--- config.mk ---
export PLATFORM = asap7
export DESIGN_NAME = reg_op_sequencer_flat
export DESIGN_NICKNAME = d
export VERILOG_FILES = /design/src/rtl/reg_op_if.sv /design/src/rtl/reg_op_sequencer.sv /design/src/flat_wrapper.sv
export SDC_FILE = /design/constraint.sdc
export NUM_CORES = 1
export LEC_CHECK = 0
export ABC_AREA = 1
export BUFFER_PORTS_ARGS = -buffer_cell BUFx3_ASAP7_75t_R
export CELL_PAD_IN_SITES_DETAIL_PLACEMENT = 0
export CELL_PAD_IN_SITES_GLOBAL_PLACEMENT = 1
export CORE_ASPECT_RATIO = 0.9
export CORE_MARGIN = 1.5
export CORE_UTILIZATION = 45
export CORNER = TC
export CTS_CLUSTER_SIZE = 25
export DETAILED_ROUTE_END_ITERATION = 10
export PLACE_DENSITY = 0.84
export SYNTH_ARGS = -nofsm -noshare
export SYNTH_HDL_FRONTEND = slang
export SYNTH_SLANG_ARGS = --single-unit
--- constraint.sdc ---
# times in ps, capacitances in fF
create_clock -name clk -period 1160 [get_ports clk]
set_clock_uncertainty 20 [all_clocks]
set_input_delay 116 -clock clk [delete_from_list [all_inputs] [get_ports clk]]
set_output_delay 116 -clock clk [all_outputs]
set_load 2 [all_outputs]
--- src/rtl/reg_op_if.sv ---
// reg_op_if: bundles the command handshake and the register-bank port of
// reg_op_sequencer.
//   Command side : start, op, rs, rt, rd (to sequencer); busy, done (from sequencer)
//   Bank side    : rd_a, rd_b, wr_c, wr_data, wr_en (from sequencer);
//                  rd_data1, rd_data2 (to sequencer, registered in the bank)
//   Status       : result, zero, carry (from sequencer)
// modport master : the sequencer (drives bank addresses/write port and status)
// modport slave  : the decode/test driver together with the register bank
interface reg_op_if #(
    parameter int unsigned DATA_W = 32,
    parameter int unsigned ADDR_W = 3
);
    logic              start;
    logic [2:0]        op;
    logic [ADDR_W-1:0] rs;
    logic [ADDR_W-1:0] rt;
    logic [ADDR_W-1:0] rd;
    logic              busy;
    logic              done;
    logic [ADDR_W-1:0] rd_a;
    logic [ADDR_W-1:0] rd_b;
    logic [DATA_W-1:0] rd_data1;
    logic [DATA_W-1:0] rd_data2;
    logic [ADDR_W-1:0] wr_c;
    logic [DATA_W-1:0] wr_data;
    logic              wr_en;
    logic [DATA_W-1:0] result;
    logic              zero;
    logic              carry;

    modport master (
        input  start, op, rs, rt, rd, rd_data1, rd_data2,
        output busy, done, rd_a, rd_b, wr_c, wr_data, wr_en, result, zero, carry
    );

    modport slave (
        output start, op, rs, rt, rd, rd_data1, rd_data2,
        input  busy, done, rd_a, rd_b, wr_c, wr_data, wr_en, result, zero, carry
    );
endinterface

--- src/rtl/reg_op_sequencer.sv ---
// reg_op_sequencer: runs one three-address register operation rd <- rs OP rt
// against an 8x32 two-read/one-write register bank.
//   clk  : system clock, all state on the rising edge
//   rst  : synchronous, active-high reset
//   bus  : reg_op_if.master
//            start/op/rs/rt/rd in, busy/done out (command handshake)
//            rd_a/rd_b out, rd_data1/rd_data2 in (bank reads, 1-cycle latency)
//            wr_c/wr_data/wr_en out (bank write, committed on falling edge)
//            result/zero/carry out (status of the last computed operation)
// Sequence: IDLE -> READ -> EXEC -> WRITE -> DONE -> IDLE, one cycle each.
// All outputs are registers.
module reg_op_sequencer #(
    parameter int unsigned DATA_W     = 32,
    parameter int unsigned ADDR_W     = 3,
    parameter bit          R0_PROTECT = 1'b1
) (
    input  logic     clk,
    input  logic     rst,
    reg_op_if.master bus
);

    localparam int unsigned OP_W    = 3;
    localparam int unsigned SHAMT_W = 5;

    typedef enum logic [2:0] {
        ST_IDLE  = 3'd0,
        ST_READ  = 3'd1,
        ST_EXEC  = 3'd2,
        ST_WRITE = 3'd3,
        ST_DONE  = 3'd4
    } state_e;

    typedef enum logic [OP_W-1:0] {
        OP_ADD = 3'b000,
        OP_SUB = 3'b001,
        OP_AND = 3'b010,
        OP_OR  = 3'b011,
        OP_XOR = 3'b100,
        OP_SLL = 3'b101,
        OP_SRL = 3'b110,
        OP_SLT = 3'b111
    } op_e;

    state_e            state_q,   state_d;
    logic [OP_W-1:0]   op_q,      op_d;
    logic [ADDR_W-1:0] rd_q,      rd_d;
    logic              busy_q,    busy_d;
    logic              done_q,    done_d;
    logic [ADDR_W-1:0] rd_a_q,    rd_a_d;
    logic [ADDR_W-1:0] rd_b_q,    rd_b_d;
    logic [ADDR_W-1:0] wr_c_q,    wr_c_d;
    logic [DATA_W-1:0] wr_data_q, wr_data_d;
    logic              wr_en_q,   wr_en_d;
    logic [DATA_W-1:0] result_q,  result_d;
    logic              zero_q,    zero_d;
    logic              carry_q,   carry_d;

    logic [DATA_W-1:0] alu_res;
    logic              alu_carry;
    logic [DATA_W:0]   sum_ext;
    logic [SHAMT_W-1:0] shamt;

    // ALU on the bank outputs, which are valid during EXEC
    always_comb begin
        alu_res   = '0;
        alu_carry = 1'b0;
        sum_ext   = {1'b0, bus.rd_data1} + {1'b0, bus.rd_data2};
        shamt     = bus.rd_data2[SHAMT_W-1:0];
        case (op_e'(op_q))
            OP_ADD: begin
                alu_res   = sum_ext[DATA_W-1:0];
                alu_carry = sum_ext[DATA_W];
            end
            OP_SUB: begin
                alu_res   = bus.rd_data1 - bus.rd_data2;
                // borrow out of an unsigned subtract
                alu_carry = (bus.rd_data1 < bus.rd_data2);
            end
            OP_AND: alu_res = bus.rd_data1 & bus.rd_data2;
            OP_OR:  alu_res = bus.rd_data1 | bus.rd_data2;
            OP_XOR: alu_res = bus.rd_data1 ^ bus.rd_data2;
            OP_SLL: alu_res = bus.rd_data1 << shamt;
            OP_SRL: alu_res = bus.rd_data1 >> shamt;
            OP_SLT: alu_res = ($signed(bus.rd_data1) < $signed(bus.rd_data2)) ?
                              DATA_W'(1) : '0;
            default: alu_res = '0;
        endcase
    end

    // Next-state and registered-output logic
    always_comb begin
        state_d   = state_q;
        op_d      = op_q;
        rd_d      = rd_q;
        busy_d    = busy_q;
        done_d    = 1'b0;
        rd_a_d    = rd_a_q;
        rd_b_d    = rd_b_q;
        wr_c_d    = wr_c_q;
        wr_data_d = wr_data_q;
        wr_en_d   = 1'b0;
        result_d  = result_q;
        zero_d    = zero_q;
        carry_d   = carry_q;

        case (state_q)
            ST_IDLE: begin
                if (bus.start) begin
                    state_d = ST_READ;
                    op_d    = bus.op;
                    rd_d    = bus.rd;
                    busy_d  = 1'b1;
                    // rd_a/rd_b also serve as the latched source indices
                    rd_a_d  = bus.rs;
                    rd_b_d  = bus.rt;
                end
            end
            ST_READ: begin
                state_d = ST_EXEC;
            end
            ST_EXEC: begin
                state_d   = ST_WRITE;
                result_d  = alu_res;
                zero_d    = (alu_res == '0);
                carry_d   = alu_carry;
                wr_c_d    = rd_q;
                wr_data_d = alu_res;
                wr_en_d   = !(R0_PROTECT && (rd_q == '0));
            end
            ST_WRITE: begin
                state_d = ST_DONE;
                done_d  = 1'b1;
            end
            ST_DONE: begin
                state_d = ST_IDLE;
                busy_d  = 1'b0;
                rd_a_d  = '0;
                rd_b_d  = '0;
            end
            default: begin
                state_d = ST_IDLE;
                busy_d  = 1'b0;
                rd_a_d  = '0;
                rd_b_d  = '0;
            end
        endcase
    end

    // State register with synchronous reset
    always_ff @(posedge clk) begin
        if (rst) begin
            state_q   <= ST_IDLE;
            op_q      <= '0;
            rd_q      <= '0;
            busy_q    <= 1'b0;
            done_q    <= 1'b0;
            rd_a_q    <= '0;
            rd_b_q    <= '0;
            wr_c_q    <= '0;
            wr_data_q <= '0;
            wr_en_q   <= 1'b0;
            result_q  <= '0;
            zero_q    <= 1'b0;
            carry_q   <= 1'b0;
        end else begin
            state_q   <= state_d;
            op_q      <= op_d;
            rd_q      <= rd_d;
            busy_q    <= busy_d;
            done_q    <= done_d;
            rd_a_q    <= rd_a_d;
            rd_b_q    <= rd_b_d;
            wr_c_q    <= wr_c_d;
            wr_data_q <= wr_data_d;
            wr_en_q   <= wr_en_d;
            result_q  <= result_d;
            zero_q    <= zero_d;
            carry_q   <= carry_d;
        end
    end

    assign bus.busy    = busy_q;
    assign bus.done    = done_q;
    assign bus.rd_a    = rd_a_q;
    assign bus.rd_b    = rd_b_q;
    assign bus.wr_c    = wr_c_q;
    assign bus.wr_data = wr_data_q;
    assign bus.wr_en   = wr_en_q;
    assign bus.result  = result_q;
    assign bus.zero    = zero_q;
    assign bus.carry   = carry_q;

endmodule

--- src/flat_wrapper.sv ---
// flat-port wrapper written by rule: the top's interface ports become plain ports
module reg_op_sequencer_flat 
#(
    parameter int unsigned DATA_W     = 32,
    parameter int unsigned ADDR_W     = 3,
    parameter bit          R0_PROTECT = 1'b1
)
  (clk, rst, bus_start, bus_op, bus_rs, bus_rt, bus_rd, bus_rd_data1, bus_rd_data2, bus_busy, bus_done, bus_rd_a, bus_rd_b, bus_wr_c, bus_wr_data, bus_wr_en, bus_result, bus_zero, bus_carry);
  reg_op_if #(.DATA_W(DATA_W), .ADDR_W(ADDR_W)) bus_i ();
  input  logic clk;
  input  logic rst;
  input wire logic [$bits(bus_i.start)-1:0] bus_start;
  input wire logic [$bits(bus_i.op)-1:0] bus_op;
  input wire logic [$bits(bus_i.rs)-1:0] bus_rs;
  input wire logic [$bits(bus_i.rt)-1:0] bus_rt;
  input wire logic [$bits(bus_i.rd)-1:0] bus_rd;
  input wire logic [$bits(bus_i.rd_data1)-1:0] bus_rd_data1;
  input wire logic [$bits(bus_i.rd_data2)-1:0] bus_rd_data2;
  output wire logic [$bits(bus_i.busy)-1:0] bus_busy;
  output wire logic [$bits(bus_i.done)-1:0] bus_done;
  output wire logic [$bits(bus_i.rd_a)-1:0] bus_rd_a;
  output wire logic [$bits(bus_i.rd_b)-1:0] bus_rd_b;
  output wire logic [$bits(bus_i.wr_c)-1:0] bus_wr_c;
  output wire logic [$bits(bus_i.wr_data)-1:0] bus_wr_data;
  output wire logic [$bits(bus_i.wr_en)-1:0] bus_wr_en;
  output wire logic [$bits(bus_i.result)-1:0] bus_result;
  output wire logic [$bits(bus_i.zero)-1:0] bus_zero;
  output wire logic [$bits(bus_i.carry)-1:0] bus_carry;
  assign bus_i.start = bus_start;
  assign bus_i.op = bus_op;
  assign bus_i.rs = bus_rs;
  assign bus_i.rt = bus_rt;
  assign bus_i.rd = bus_rd;
  assign bus_i.rd_data1 = bus_rd_data1;
  assign bus_i.rd_data2 = bus_rd_data2;
  assign bus_busy = bus_i.busy;
  assign bus_done = bus_i.done;
  assign bus_rd_a = bus_i.rd_a;
  assign bus_rd_b = bus_i.rd_b;
  assign bus_wr_c = bus_i.wr_c;
  assign bus_wr_data = bus_i.wr_data;
  assign bus_wr_en = bus_i.wr_en;
  assign bus_result = bus_i.result;
  assign bus_zero = bus_i.zero;
  assign bus_carry = bus_i.carry;
  reg_op_sequencer #(.DATA_W(DATA_W), .ADDR_W(ADDR_W), .R0_PROTECT(R0_PROTECT)) u_core (.clk(clk), .rst(rst), .bus(bus_i));
endmodule
==> metrics.log, run 1 <==
INFO  metric outcome = completed
INFO  metric timing.setup.critical_path_class = input pin to flip-flop
INFO  metric clock-root-buffer = BUFx8_ASAP7_75t_R
INFO  metric synthCells = ~2,100
INFO  metric areaGrowthSynthToFinish = 3.98%
INFO  metric wl_per_cell = about 2.7 um
INFO  metric grt_first_pass_wirelength = approximately 9000 um
INFO  metric cts_resized = 0
INFO  metric wl = between 6000 and 7000 um
INFO  metric drc = 0
INFO  metric dpl_cell_area = approximately 220 um^2
INFO  metric cp_data_arrival_time = 652 ps
INFO  metric postSynthAreaPerCell = approximately 0.1 um^2
INFO  metric wirelength_m2 = approximately 2300 um
INFO  metric fin_crit = 628 ps
INFO  metric core.rowCount = 75
INFO  metric timing.reg2reg.worst_path_depth = 15
INFO  metric class_of_the_tightest_hold_or_removal_check = flip-flop to flip-flop
INFO  metric hold_path_depth = 1
INFO  metric cts_made_buffers = 5
INFO  metric finalSetupViolCount = 0
INFO  metric min_period_over_period = 0.541
INFO  metric drtAntennaViolNets = 0
INFO  metric crit_required = 1184 ps
INFO  metric slew_headroom = 0.160
INFO  metric half_perimeter_wire_length_after_placement = 5250 um
INFO  metric unrepaired_setup_endpoints_after_global_routing = false
INFO  metric layout.cells.most_common_list = 317 x NAND2x1_ASAP7_75t_R, 272 x INVx1_ASAP7_75t_R, 262 x AOI21x1_ASAP7_75t_R, 229 x NOR2x1_ASAP7_75t_R, 226 x OAI21x1_ASAP7_75t_R
INFO  metric cts.sinks = 55
INFO  metric syn-num-nets = around 2,200
INFO  metric max_cap_violations = 0
INFO  metric holdCritStartpoint = u_core.bus.wr_c[2]
INFO  metric synth-seq-cells = 55
INFO  metric fp.dieH = between 20 and 25 um
INFO  metric h_tree_levels = 2
INFO  metric synth-async-reset-ratio = 0
INFO  metric timing.rr.start = u_core.op_q[2]
INFO  metric design.die.area = 606 um^2
INFO  metric post_cts_hold_buffer_count = 0
INFO  metric yosys_most_used_dff = DFFHQNx1_ASAP7_75t_R
INFO  metric critical_path.endpoint_type = flip-flop
INFO  metric dr.pass1.iters = 6
INFO  metric grt_max_degree = slightly above 60
INFO  metric gp_congestion = approximately 0.66
INFO  metric rr_endpoint = u_core.bus.zero
INFO  metric layout.nets = 2,221
INFO  metric routed.top_layer = M5
INFO  metric hold_end = u_core.bus.wr_c[2]
INFO  metric detailedRoute.firstIterationViolations = 199
INFO  metric vdd_ir_drop_max = between 0.001 and 0.0015 V
INFO  metric max-clock-path-buffers = 2
INFO  metric io_buffer_count = about 160
INFO  metric worst-r2r-setup-slack = roughly 600 ps
INFO  metric floorplan.io_pins = around 160
INFO  metric totalNegativeSetupSlack = 0 ps
INFO  metric globalRouteTotalUtil = 0.119
INFO  metric insertedDiodeCount = 0
INFO  metric grt-ovfl-total = 0
INFO  metric coreArea = between 400 and 500 um^2
INFO  metric m3_length = approximately 2800 um
INFO  metric timing.final.hold_violations = 0
INFO  metric slew_viol_final = 0
INFO  metric viasPerCell = between 7 and 8
INFO  metric yosysSeqAreaShare = 0.0763
INFO  metric worst_setup_path_start_kind = input pin
INFO  metric cellLeakagePower = 177 nW
INFO  metric clk_pin_slew_worst_setup_hold_paths = about 20 ps
INFO  metric pwr_density_cell = 1680 nW/um^2
INFO  metric die-width = ~26 um
INFO  metric dr_total_vias = between 15,000 and 20,000
INFO  metric grt_pass1_vias = about 16,000
INFO  metric netlist-cell-type-count = between 40 and 50
INFO  metric fmaxAchievable = ~1600 MHz
INFO  metric yosys_warnings = 1
INFO  metric drive_above_1_share = 0.224
INFO  metric m4_length = about 860 um
INFO  metric fin_area = ~220 um^2
INFO  metric cts_tree = built
INFO  metric mostFrequentLayoutCell = NAND2x1_ASAP7_75t_R
INFO  metric post_cts.repair.setup_buffers = 0
INFO  metric synth_area = approximately 210 um^2
INFO  metric total_power_consumption_of_the_routed_design = approximately 0.37 mW
INFO  metric clock_latency = between 50 and 60 ps
INFO  metric critical_path.max_fanout = 47
INFO  metric initial_util = 0.456
INFO  metric slew_of_the_pin_with_the_lowest_slew_margin = between 200 and 300 ps
layout make-up:
type                    instances  area, um^2
clock buffers                   5       0.875
well taps                     150        4.37
inverters                     285        12.7
multi-input cells            1626         170
repair buffers                167        14.6
clock inverters                 3       0.292
fillers                      2592         242
flip-flops and latches         55        16.0
kinds of logic after synthesis:
logic type / after synthesis / synth area share
AOI/OAI and AO/OA: 781 / 0.412
xor gates and xnor gates: 57 / 0.0436
adders and majority gates: 4 / 0.00319
buffers and inverters: 428 / 0.116
DFF: 55 / 0.0763
and+or+nand+nor: 784 / 0.348
stage by stage:
step | setup WS, ps | hold WS (ps) | cells | utilization
6_report | 532 | 33.0 | 2291 | 0.475
2_1_floorplan | 635 | 31.4 | 2109 | -
3_5_place_dp | 492 | 33.2 | 2283 | 0.472
4_1_cts | 547 | 33.1 | 2291 | 0.475
3_3_place_gp | 497 | 32.6 | 2283 | 0.472
5_1_grt | 515 | 35.8 | 2291 | 0.475
synth_stat cells, types with 3 or more instances:
cell,count,area share
NAND2x1_ASAP7_75t_R,317,0.13
INVx1_ASAP7_75t_R,274,0.057
AOI21x1_ASAP7_75t_R,262,0.15
NOR2x1_ASAP7_75t_R,229,0.095
OAI21x1_ASAP7_75t_R,226,0.13
AO21x1_ASAP7_75t_R,153,0.064
BUFx2_ASAP7_75t_R,101,0.035
AND2x2_ASAP7_75t_R,98,0.041
OA21x2_ASAP7_75t_R,95,0.046
DFFHQNx1_ASAP7_75t_R,55,0.076
AND3x1_ASAP7_75t_R,40,0.017
NAND3x1_ASAP7_75t_R,38,0.029
XOR2x2_ASAP7_75t_R,34,0.026
BUFx3_ASAP7_75t_R,28,0.012
XNOR2x2_ASAP7_75t_R,22,0.017
OR2x2_ASAP7_75t_R,18,0.0075
NOR3x1_ASAP7_75t_R,16,0.012
OR3x1_ASAP7_75t_R,15,0.0062
INVx2_ASAP7_75t_R,11,0.0031
AOI22x1_ASAP7_75t_R,10,0.0069
OA211x2_ASAP7_75t_R,10,0.0056
AOI221x1_ASAP7_75t_R,7,0.0068
NAND2x2_ASAP7_75t_R,6,0.0042
BUFx4f_ASAP7_75t_R,5,0.0028
AO22x1_ASAP7_75t_R,4,0.0025
AOI211x1_ASAP7_75t_R,4,0.0033
OAI22x1_ASAP7_75t_R,4,0.0028
BUFx6f_ASAP7_75t_R,3,0.0021
NOR2x2_ASAP7_75t_R,3,0.0021
where the power goes:
| part | internal (mW) | switching, mW |
|---|---|---|
| sequential | 0.0639 | 0.00318 |
| combinational | 0.0970 | 0.168 |
| clock | 0.0163 | 0.0199 |
| total | 0.177 | 0.191 |
worst max-delay path by stage:
stage / from / end / slack (ps) / cells past startpoint
floorplan: bus_rd_data2[0] / u_core.bus.zero / 635 / 19
global placement: bus_rd_data2[0] / u_core.bus.zero / 497 / 19
detailed placement: bus_rd_data2[0] / u_core.bus.zero / 492 / 19
CTS: bus_rd_data2[0] / u_core.bus.zero / 547 / 19
global route: bus_rd_data2[0] / u_core.bus.zero / 515 / 19
finish: bus_rd_data2[0] / u_core.bus.zero / 532 / 19
worst max-delay path, stage by stage:
cell and delay [ps]:
BUFx3_ASAP7_75t_R 16, BUFx3_ASAP7_75t_R 61, NAND2x1_ASAP7_75t_R 63, INVx1_ASAP7_75t_R 28, FAx1_ASAP7_75t_R 53, INVx1_ASAP7_75t_R 24, NAND3x1_ASAP7_75t_R 32, INVx1_ASAP7_75t_R 21
OAI21x1_ASAP7_75t_R 27, NAND2x2_ASAP7_75t_R 19, AOI21x1_ASAP7_75t_R 20, INVx1_ASAP7_75t_R 16, NAND2x1_ASAP7_75t_R 18, AND3x1_ASAP7_75t_R 28, OAI21x1_ASAP7_75t_R 11, NAND2x1_ASAP7_75t_R 24
NOR3x1_ASAP7_75t_R 19, NAND3x1_ASAP7_75t_R 23, AOI21x1_ASAP7_75t_R 11
layer usage:
layer | track usage | up-vias
M4 | 0.0363 | 135
M7 | 0 | -
M5 | 0.0201 | 0
M2 | 0.289 | 9648
M1 | - | 6909
M3 | 0.231 | 1192
M6 | 0 | 0
state kept, by name (all words and copies together), names as in the netlist, 3 cells and up:
signal / count
u_core.bus.wr_data: 32
u_core.op_q: 3
u_core.rd_q: 3
u_core.bus.rd_a: 3
u_core.bus.rd_b: 3
u_core.bus.wr_c: 3
u_core.state_q: 3
(Power assumes the default switching activity.)
==> inputs of run 2 (changes only) <==
clock period = 590 ps   (was 1160 ps; I/O delays follow)
==> run 2 against run 1 <==
- worst hold slack got worse by 24 ps
- largest power group unchanged
- flip-flop and latch count unchanged
- non-clock buffer count up 15
- clock power up 140%
- setup slack worse by 440 ps
- critical path depth down 5
- combinational power rose by 98%
- sequential share of layout area down 0.077 points
- routed wire length grew 2.0%
- global-route usage increased by 0.20 points
- critical endpoint unchanged
- via count is 3.1% higher
- clock-buffer cell count increased by 1
==> metrics.log, run 2 (synthesized netlist as in run 1, its figures left out) <==
INFO  metric areaGrowthSynthToFinish = 5.08%
INFO  metric fin_crit = between 500 and 600 ps
INFO  metric globalRouteTotalUtil = 0.121
INFO  metric half_perimeter_wire_length_after_placement = about 5400 um
INFO  metric finalCoreUtilization = 0.480
INFO  metric mostFrequentLayoutCell = NAND2x1_ASAP7_75t_R
INFO  metric outcome = completed
INFO  metric critical-path-top-delay-family = simple AND/OR/NAND/NOR gates
INFO  metric cellLeakagePower = 181 nW
INFO  metric critical_path.endpoint_type = flip-flop
INFO  metric layout.nets = roughly 2,200
INFO  metric design.die.area = around 610 um^2
INFO  metric cp_data_arrival_time = between 500 and 600 ps
INFO  metric cts_made_buffers = 5
INFO  metric grt_first_pass_wirelength = a little over 9000 um
INFO  metric critical_path.max_fanout = 18
INFO  metric worst_slack = 89.6 ps
INFO  metric io_buffer_count = 156
INFO  metric hold_end = u_core.op_q[1]
INFO  metric wirelength_m2 = around 2300 um
INFO  metric timing.rr.start = u_core.op_q[0]
INFO  metric slew_of_the_pin_with_the_lowest_slew_margin = 178 ps
INFO  metric cpPeakStageDelay = approximately 80 ps
INFO  metric post_cts.repair.setup_buffers = 0
INFO  metric coreArea = about 460 um^2
INFO  metric max_cap_violations = 0
INFO  metric sw_frac_of_total = 0.510
INFO  metric floorplan.io_pins = about 160
INFO  metric unrepaired_setup_endpoints_after_global_routing = false
INFO  metric timing.setup.critical_path_class = flip-flop to flip-flop
INFO  metric dpl_cell_area = 219 um^2
INFO  metric dr_total_vias = between 15,000 and 20,000
INFO  metric rr_endpoint = u_core.bus.zero
INFO  metric crit_chain = INVx2, NOR2x1, AND3x1, INVx2, AOI21x1, OAI21x1, NAND2x1, OAI21x1, NAND2x1, NOR3x1, NAND3x1, NOR2x1, NAND3x1, AOI21x1
INFO  metric timing.critical_path.buf_inv = 2
INFO  metric place_inst = roughly 2,300
INFO  metric grt_pass1_vias = between 15,000 and 20,000
INFO  metric clock-root-buffer = BUFx8_ASAP7_75t_R
INFO  metric wl_per_cell = between 2 and 3 um
INFO  metric m4_length = 881 um
INFO  metric drtAntennaViolNets = 0
INFO  metric insertedDiodeCount = 0
INFO  metric worst_setup_path_start_kind = flip-flop
INFO  metric initial_util = 0.456
INFO  metric totalNegativeSetupSlack = 0 ps
INFO  metric critical_path.slowest_cell = DFFHQNx1_ASAP7_75t_R
INFO  metric clk_pin_slew_worst_setup_hold_paths = about 21 ps
INFO  metric n_fill_cell = approximately 2,600
INFO  metric combPwrFrac = 0.707
INFO  metric detailedRoute.firstIterationViolations = between 300 and 400
INFO  metric min_period_over_period = 0.848
INFO  metric die-width = between 20 and 30 um
INFO  metric layout.cells.most_common_list = 317 x NAND2x1_ASAP7_75t_R, 272 x INVx1_ASAP7_75t_R, 262 x AOI21x1_ASAP7_75t_R, 229 x NOR2x1_ASAP7_75t_R, 226 x OAI21x1_ASAP7_75t_R
INFO  metric wl = around 6300 um
INFO  metric cts_tree = built
INFO  metric clk_pwr_share = 0.117
INFO  metric final-instance-count-excl-fill = 2,306
INFO  metric finalSetupViolCount = 0
INFO  metric internal_power = 0.364 mW
INFO  metric dr.pass1.iters = 4
INFO  metric total_switching_power = approximately 0.38 mW
INFO  metric cts_resized = 0
INFO  metric share_seq_of_total_power = 0.176
INFO  metric cts.sinks = 55
INFO  metric slew_headroom = 0.443
INFO  metric holdCritStartpoint = bus_op[1]
INFO  metric gp_congestion = about 0.63
INFO  metric grt-ovfl-total = 0
INFO  metric m3_length = just under 3000 um
INFO  metric fp.dieH = 23.5 um
INFO  metric max-clock-path-buffers = 2
INFO  metric vdd_ir_drop_max = ~0.0016 V
INFO  metric worst-r2r-setup-slack = 90 ps
INFO  metric grt_max_degree = 67
INFO  metric drc = 0
INFO  metric timing.final.hold_violations = 0
INFO  metric hold_path_depth = 2
INFO  metric drive_above_1_share = 0.229
INFO  metric crit_required = 614 ps
INFO  metric preCtsSetupSlack = 83.1 ps
INFO  metric pwr_density_cell = ~3400 nW/um^2
INFO  metric largest_reg_flops = 32
INFO  metric viasPerCell = 7.99
INFO  metric h_tree_levels = 2
INFO  metric timing.reg2reg.worst_path_depth = 14
INFO  metric fin_area = 221 um^2
INFO  metric clock_latency = 51 ps
INFO  metric fmaxAchievable = 2000 MHz
INFO  metric post_cts_hold_buffer_count = 0
INFO  metric core.rowCount = 75
INFO  metric slew_viol_final = 0
INFO  metric class_of_the_tightest_hold_or_removal_check = input pin to flip-flop
-- run 2: cell types whose count changed in the layout (fill, tap and decap cells not counted), sizes merged --
cell     previous run  this run
BUF               172       188
CKINVDC             0         1
INV               288       286
-- run 2: worst max-delay path by stage --
stage / from / endpoint / depth (start not counted)
2_1_floorplan: bus_rd_data2[0] / u_core.bus.zero / 19
3_3_place_gp: bus_rd_data2[1] / u_core.bus.zero / 16
3_5_place_dp: bus_rd_data1[0] / u_core.bus.zero / 18
4_1_cts: u_core.op_q[0] / u_core.bus.zero / 14
5_1_grt: u_core.op_q[0] / u_core.bus.zero / 14
6_report: u_core.op_q[0] / u_core.bus.zero / 14
-- run 2: area by class of cell --
type	instances	area [um^2]	share of cell area
multi-input combinational	1626	170	0.768
timing repair buffer	182	16.4	0.0742
sequential	55	16.0	0.0726
inverter	285	12.7	0.0573
tap	150	4.37	0.0198
clock buffer	6	1.31	0.00594
clock inverter	2	0.394	0.00178
-- run 2: power by group through the flow --
stage / logic [mW] / registers [mW] / clock network [mW]
finish: 0.526 / 0.131 / 0.0870
global route: 0.547 / 0.131 / 0.0908
floorplan: 0.436 / 0.134 / 0
CTS: 0.522 / 0.131 / 0.0881
global placement: 0.518 / 0.135 / 0
detailed placement: 0.521 / 0.135 / 0
-- run 2: routing by layer --
metal	vias to the layer above	track usage	share of wire
M7	-	0	0
M6	0	0	0
M5	2	0.0201	0.025
M4	122	0.0360	0.14
M3	1354	0.239	0.47
M2	10000	0.290	0.37
M1	6939	-	-
-- run 2: through the flow --
stage	hold WS, ps	power (mW)
2_1_floorplan	31.4	0.570
3_3_place_gp	32.7	0.653
3_5_place_dp	33.1	0.657
4_1_cts	7.83	0.741
5_1_grt	6.71	0.769
6_report	8.70	0.744
==> inputs of run 3 (changes only) <==
CORE_UTILIZATION = 42   (was 45)
PLACE_DENSITY = 0.82   (was 0.84)
clock period = 450 ps   (was 590 ps; I/O delays follow)
==> run 3 against run 2 <==
- routed wire length up 3.6%
- power rose by 39%
- clock-buffer cell count rose by 1
- die area is 6.3% higher
- sequential power is 31% higher
- clock power is 29% higher
- critical endpoint unchanged
- global-route usage decreased by 0.31 points
- via count grew 3.0%
- register-to-register slack got worse by 78 ps
- largest cell class unchanged
- first-iteration DRC count decreased by 3.1%
- design area is 5.0% higher
==> metrics.log, run 3 (synthesized netlist as in run 1, its figures left out) <==
INFO  metric hold_end = u_core.rd_q[1]
INFO  metric layout.nets = between 2,000 and 2,500
INFO  metric cts_tree = built
INFO  metric io_buffer_count = between 150 and 200
INFO  metric wl_per_cell = around 2.7 um
INFO  metric timing.rr.start = u_core.op_q[0]
INFO  metric drc = 0
INFO  metric hold_path_depth = 2
INFO  metric critical_path.endpoint_type = flip-flop
INFO  metric m4_length = roughly 1000 um
INFO  metric dpl_cell_area = roughly 230 um^2
INFO  metric design.die.area = between 600 and 700 um^2
INFO  metric timing.setup.critical_path_class = flip-flop to flip-flop
INFO  metric wl = 6500 um
INFO  metric sequential_cell_area = around 16 um^2
INFO  metric layout.cells.most_common_list = 316 x NAND2x1_ASAP7_75t_R, 280 x BUFx3_ASAP7_75t_R, 269 x INVx1_ASAP7_75t_R, 262 x AOI21x1_ASAP7_75t_R, 229 x NOR2x1_ASAP7_75t_R
INFO  metric max-clock-path-buffers = 2
INFO  metric holdCritStartpoint = bus_rd[1]
INFO  metric initial_util = 0.424
INFO  metric core.rowCount = roughly 80
INFO  metric cts_made_buffers = 5
INFO  metric cpPeakStageDelay = 67 ps
INFO  metric clock-root-buffer = BUFx8_ASAP7_75t_R
INFO  metric class_of_the_tightest_hold_or_removal_check = input pin to flip-flop
INFO  metric vdd_ir_drop_max = between 0.0015 and 0.002 V
INFO  metric die-width = 26.6 um
INFO  metric drive_above_1_share = 0.271
INFO  metric h_tree_levels = 2
INFO  metric worst-r2r-setup-slack = between 10 and 15 ps
INFO  metric worst_slack = roughly 12 ps
INFO  metric critical_path.max_fanout = 9
INFO  metric floorplan.io_pins = ~160
INFO  metric grt_pass1_vias = ~17,000
INFO  metric grt-ovfl-total = 0
INFO  metric n_fill_cell = 2,730
INFO  metric slew_headroom = 0.422
INFO  metric min_period_over_period = 0.974
INFO  metric viasPerCell = between 7 and 8
INFO  metric rr_endpoint = u_core.bus.zero
INFO  metric drtAntennaViolNets = 0
INFO  metric wirelength_m2 = 2380 um
INFO  metric dr.pass1.iters = 4
INFO  metric clk_pin_slew_worst_setup_hold_paths = just under 20 ps
INFO  metric slew_viol_final = 0
INFO  metric fp.dieH = 24.2 um
INFO  metric fin_crit = 438 ps
INFO  metric fin_area = between 200 and 250 um^2
INFO  metric m3_length = ~3000 um
INFO  metric cts.sinks = 55
INFO  metric dr_total_vias = 19,000
INFO  metric half_perimeter_wire_length_after_placement = roughly 5700 um
INFO  metric coreArea = 496 um^2
INFO  metric crit_chain = INVx2, NOR2x1, AND3x1, BUFx3, OAI21x1, NOR2x1, NOR2x1, NAND2x1, NOR2x1, NAND2x1, NOR3x1, NAND3x1, NOR2x1, NAND3x1, AOI21x1
INFO  metric finalSetupViolCount = 0
INFO  metric timing.final.hold_violations = 0
INFO  metric globalRouteTotalUtil = 0.118
INFO  metric worst_setup_path_start_kind = flip-flop
INFO  metric outcome = completed
INFO  metric clock_latency = approximately 50 ps
INFO  metric gp_congestion = roughly 0.63
INFO  metric insertedDiodeCount = 0
INFO  metric critical_path.slowest_cell = DFFHQNx1_ASAP7_75t_R
INFO  metric slew_of_the_pin_with_the_lowest_slew_margin = 185 ps
INFO  metric preCtsSetupSlack = -2.87 ps
INFO  metric multi_input_comb_area = 170 um^2
INFO  metric timing.reg2reg.worst_path_depth = 15
INFO  metric grt_max_degree = 68
INFO  metric detailedRoute.firstIterationViolations = 315
INFO  metric max_cap_violations = 0
INFO  metric crit_required = about 470 ps
INFO  metric pwr_density_cell = roughly 4500 nW/um^2
INFO  metric grt_first_pass_wirelength = around 9500 um
INFO  metric cellLeakagePower = 196 nW
INFO  metric crit_path_frequent_cell = NOR2x1_ASAP7_75t_R
INFO  metric largest_reg_flops = 32
INFO  metric unrepaired_setup_endpoints_after_global_routing = false
INFO  metric cp_data_arrival_time = roughly 460 ps
INFO  metric mostFrequentLayoutCell = NAND2x1_ASAP7_75t_R
INFO  metric fmaxAchievable = 2280 MHz
INFO  metric areaGrowthSynthToFinish = 10.4%
-- run 3: cell count changes in the layout (fill, tap and decap cells not counted), sizes merged --
cell	previous run	this run
BUF	188	306
CKINVDC	1	0
-- run 3: layer usage --
metal	vias up	track usage	part of all wire
M1	7173	-	-
M2	10200	0.285	0.37
M3	1432	0.229	0.46
M4	136	0.0360	0.15
M5	4	0.0209	0.026
M6	0	0	0.0011
M7	-	0	0
-- run 3: where the power goes --
group / total [mW] / internal, mW / switching (mW)
registers: 0.172 / 0.165 / 0.00708
logic: 0.749 / 0.296 / 0.453
clock network: 0.112 / 0.0640 / 0.0480
-- run 3: final cells by class --
type / count / share of cell area
timing repair buffer: 299 / 0.118
tap: 156 / 0.0196
inverter: 285 / 0.0548
clock inverter: 1 / 0.000503
sequential: 55 / 0.0692
clock buffer: 7 / 0.00597
multi-input combinational: 1626 / 0.732
-- run 3: worst max-delay path by stage --
| stage | from | endpoint | slack [ps] | cells past startpoint |
|---|---|---|---|---|
| after floorplan | bus_rd_data1[1] | u_core.bus.zero | 5 | 18 |
| after global placement | bus_rd_data2[0] | u_core.bus.zero | 0.2 | 18 |
| after detailed placement | bus_rd_data2[0] | u_core.bus.zero | -3 | 18 |
| after CTS | u_core.op_q[1] | u_core.bus.zero | 5 | 13 |
| after global routing | u_core.op_q[0] | u_core.bus.zero | 1 | 15 |
| final | u_core.op_q[0] | u_core.bus.zero | 12 | 15 |
-- run 3: critical path, delay by kind of cell (launching register included) --
| family | cells | cell delay [ps] |
|---|---|---|
| and+or+nand+nor | 11 | 247 |
| AOI/OAI and AO/OA | 2 | 31 |
| DFF | 1 | 67 |
| buffers and inverters | 2 | 59 |
-- run 3: metrics by stage --
| stage | setup TNS (ps) | power (mW) | utilization | hold slack [ps] | cells |
|---|---|---|---|---|---|
| after floorplan | 0 | 0.747 | - | 31.4 | 2109 |
| after global placement | 0 | 0.915 | 0.464 | 32.7 | 2417 |
| after detailed placement | -2.87 | 0.919 | 0.464 | 33.2 | 2417 |
| after CTS | 0 | 1.03 | 0.467 | 3.23 | 2428 |
| after global routing | 0 | 1.07 | 0.468 | 2.98 | 2429 |
| final | 0 | 1.03 | 0.468 | 4.78 | 2429 |
-- run 3: what timing repair did --
item,CTS,global route
resized for setup,0,5
hold buffers,3,0
setup buffers,0,1
endpoints found under the setup margin,0,1
endpoints found under the hold margin,3,0
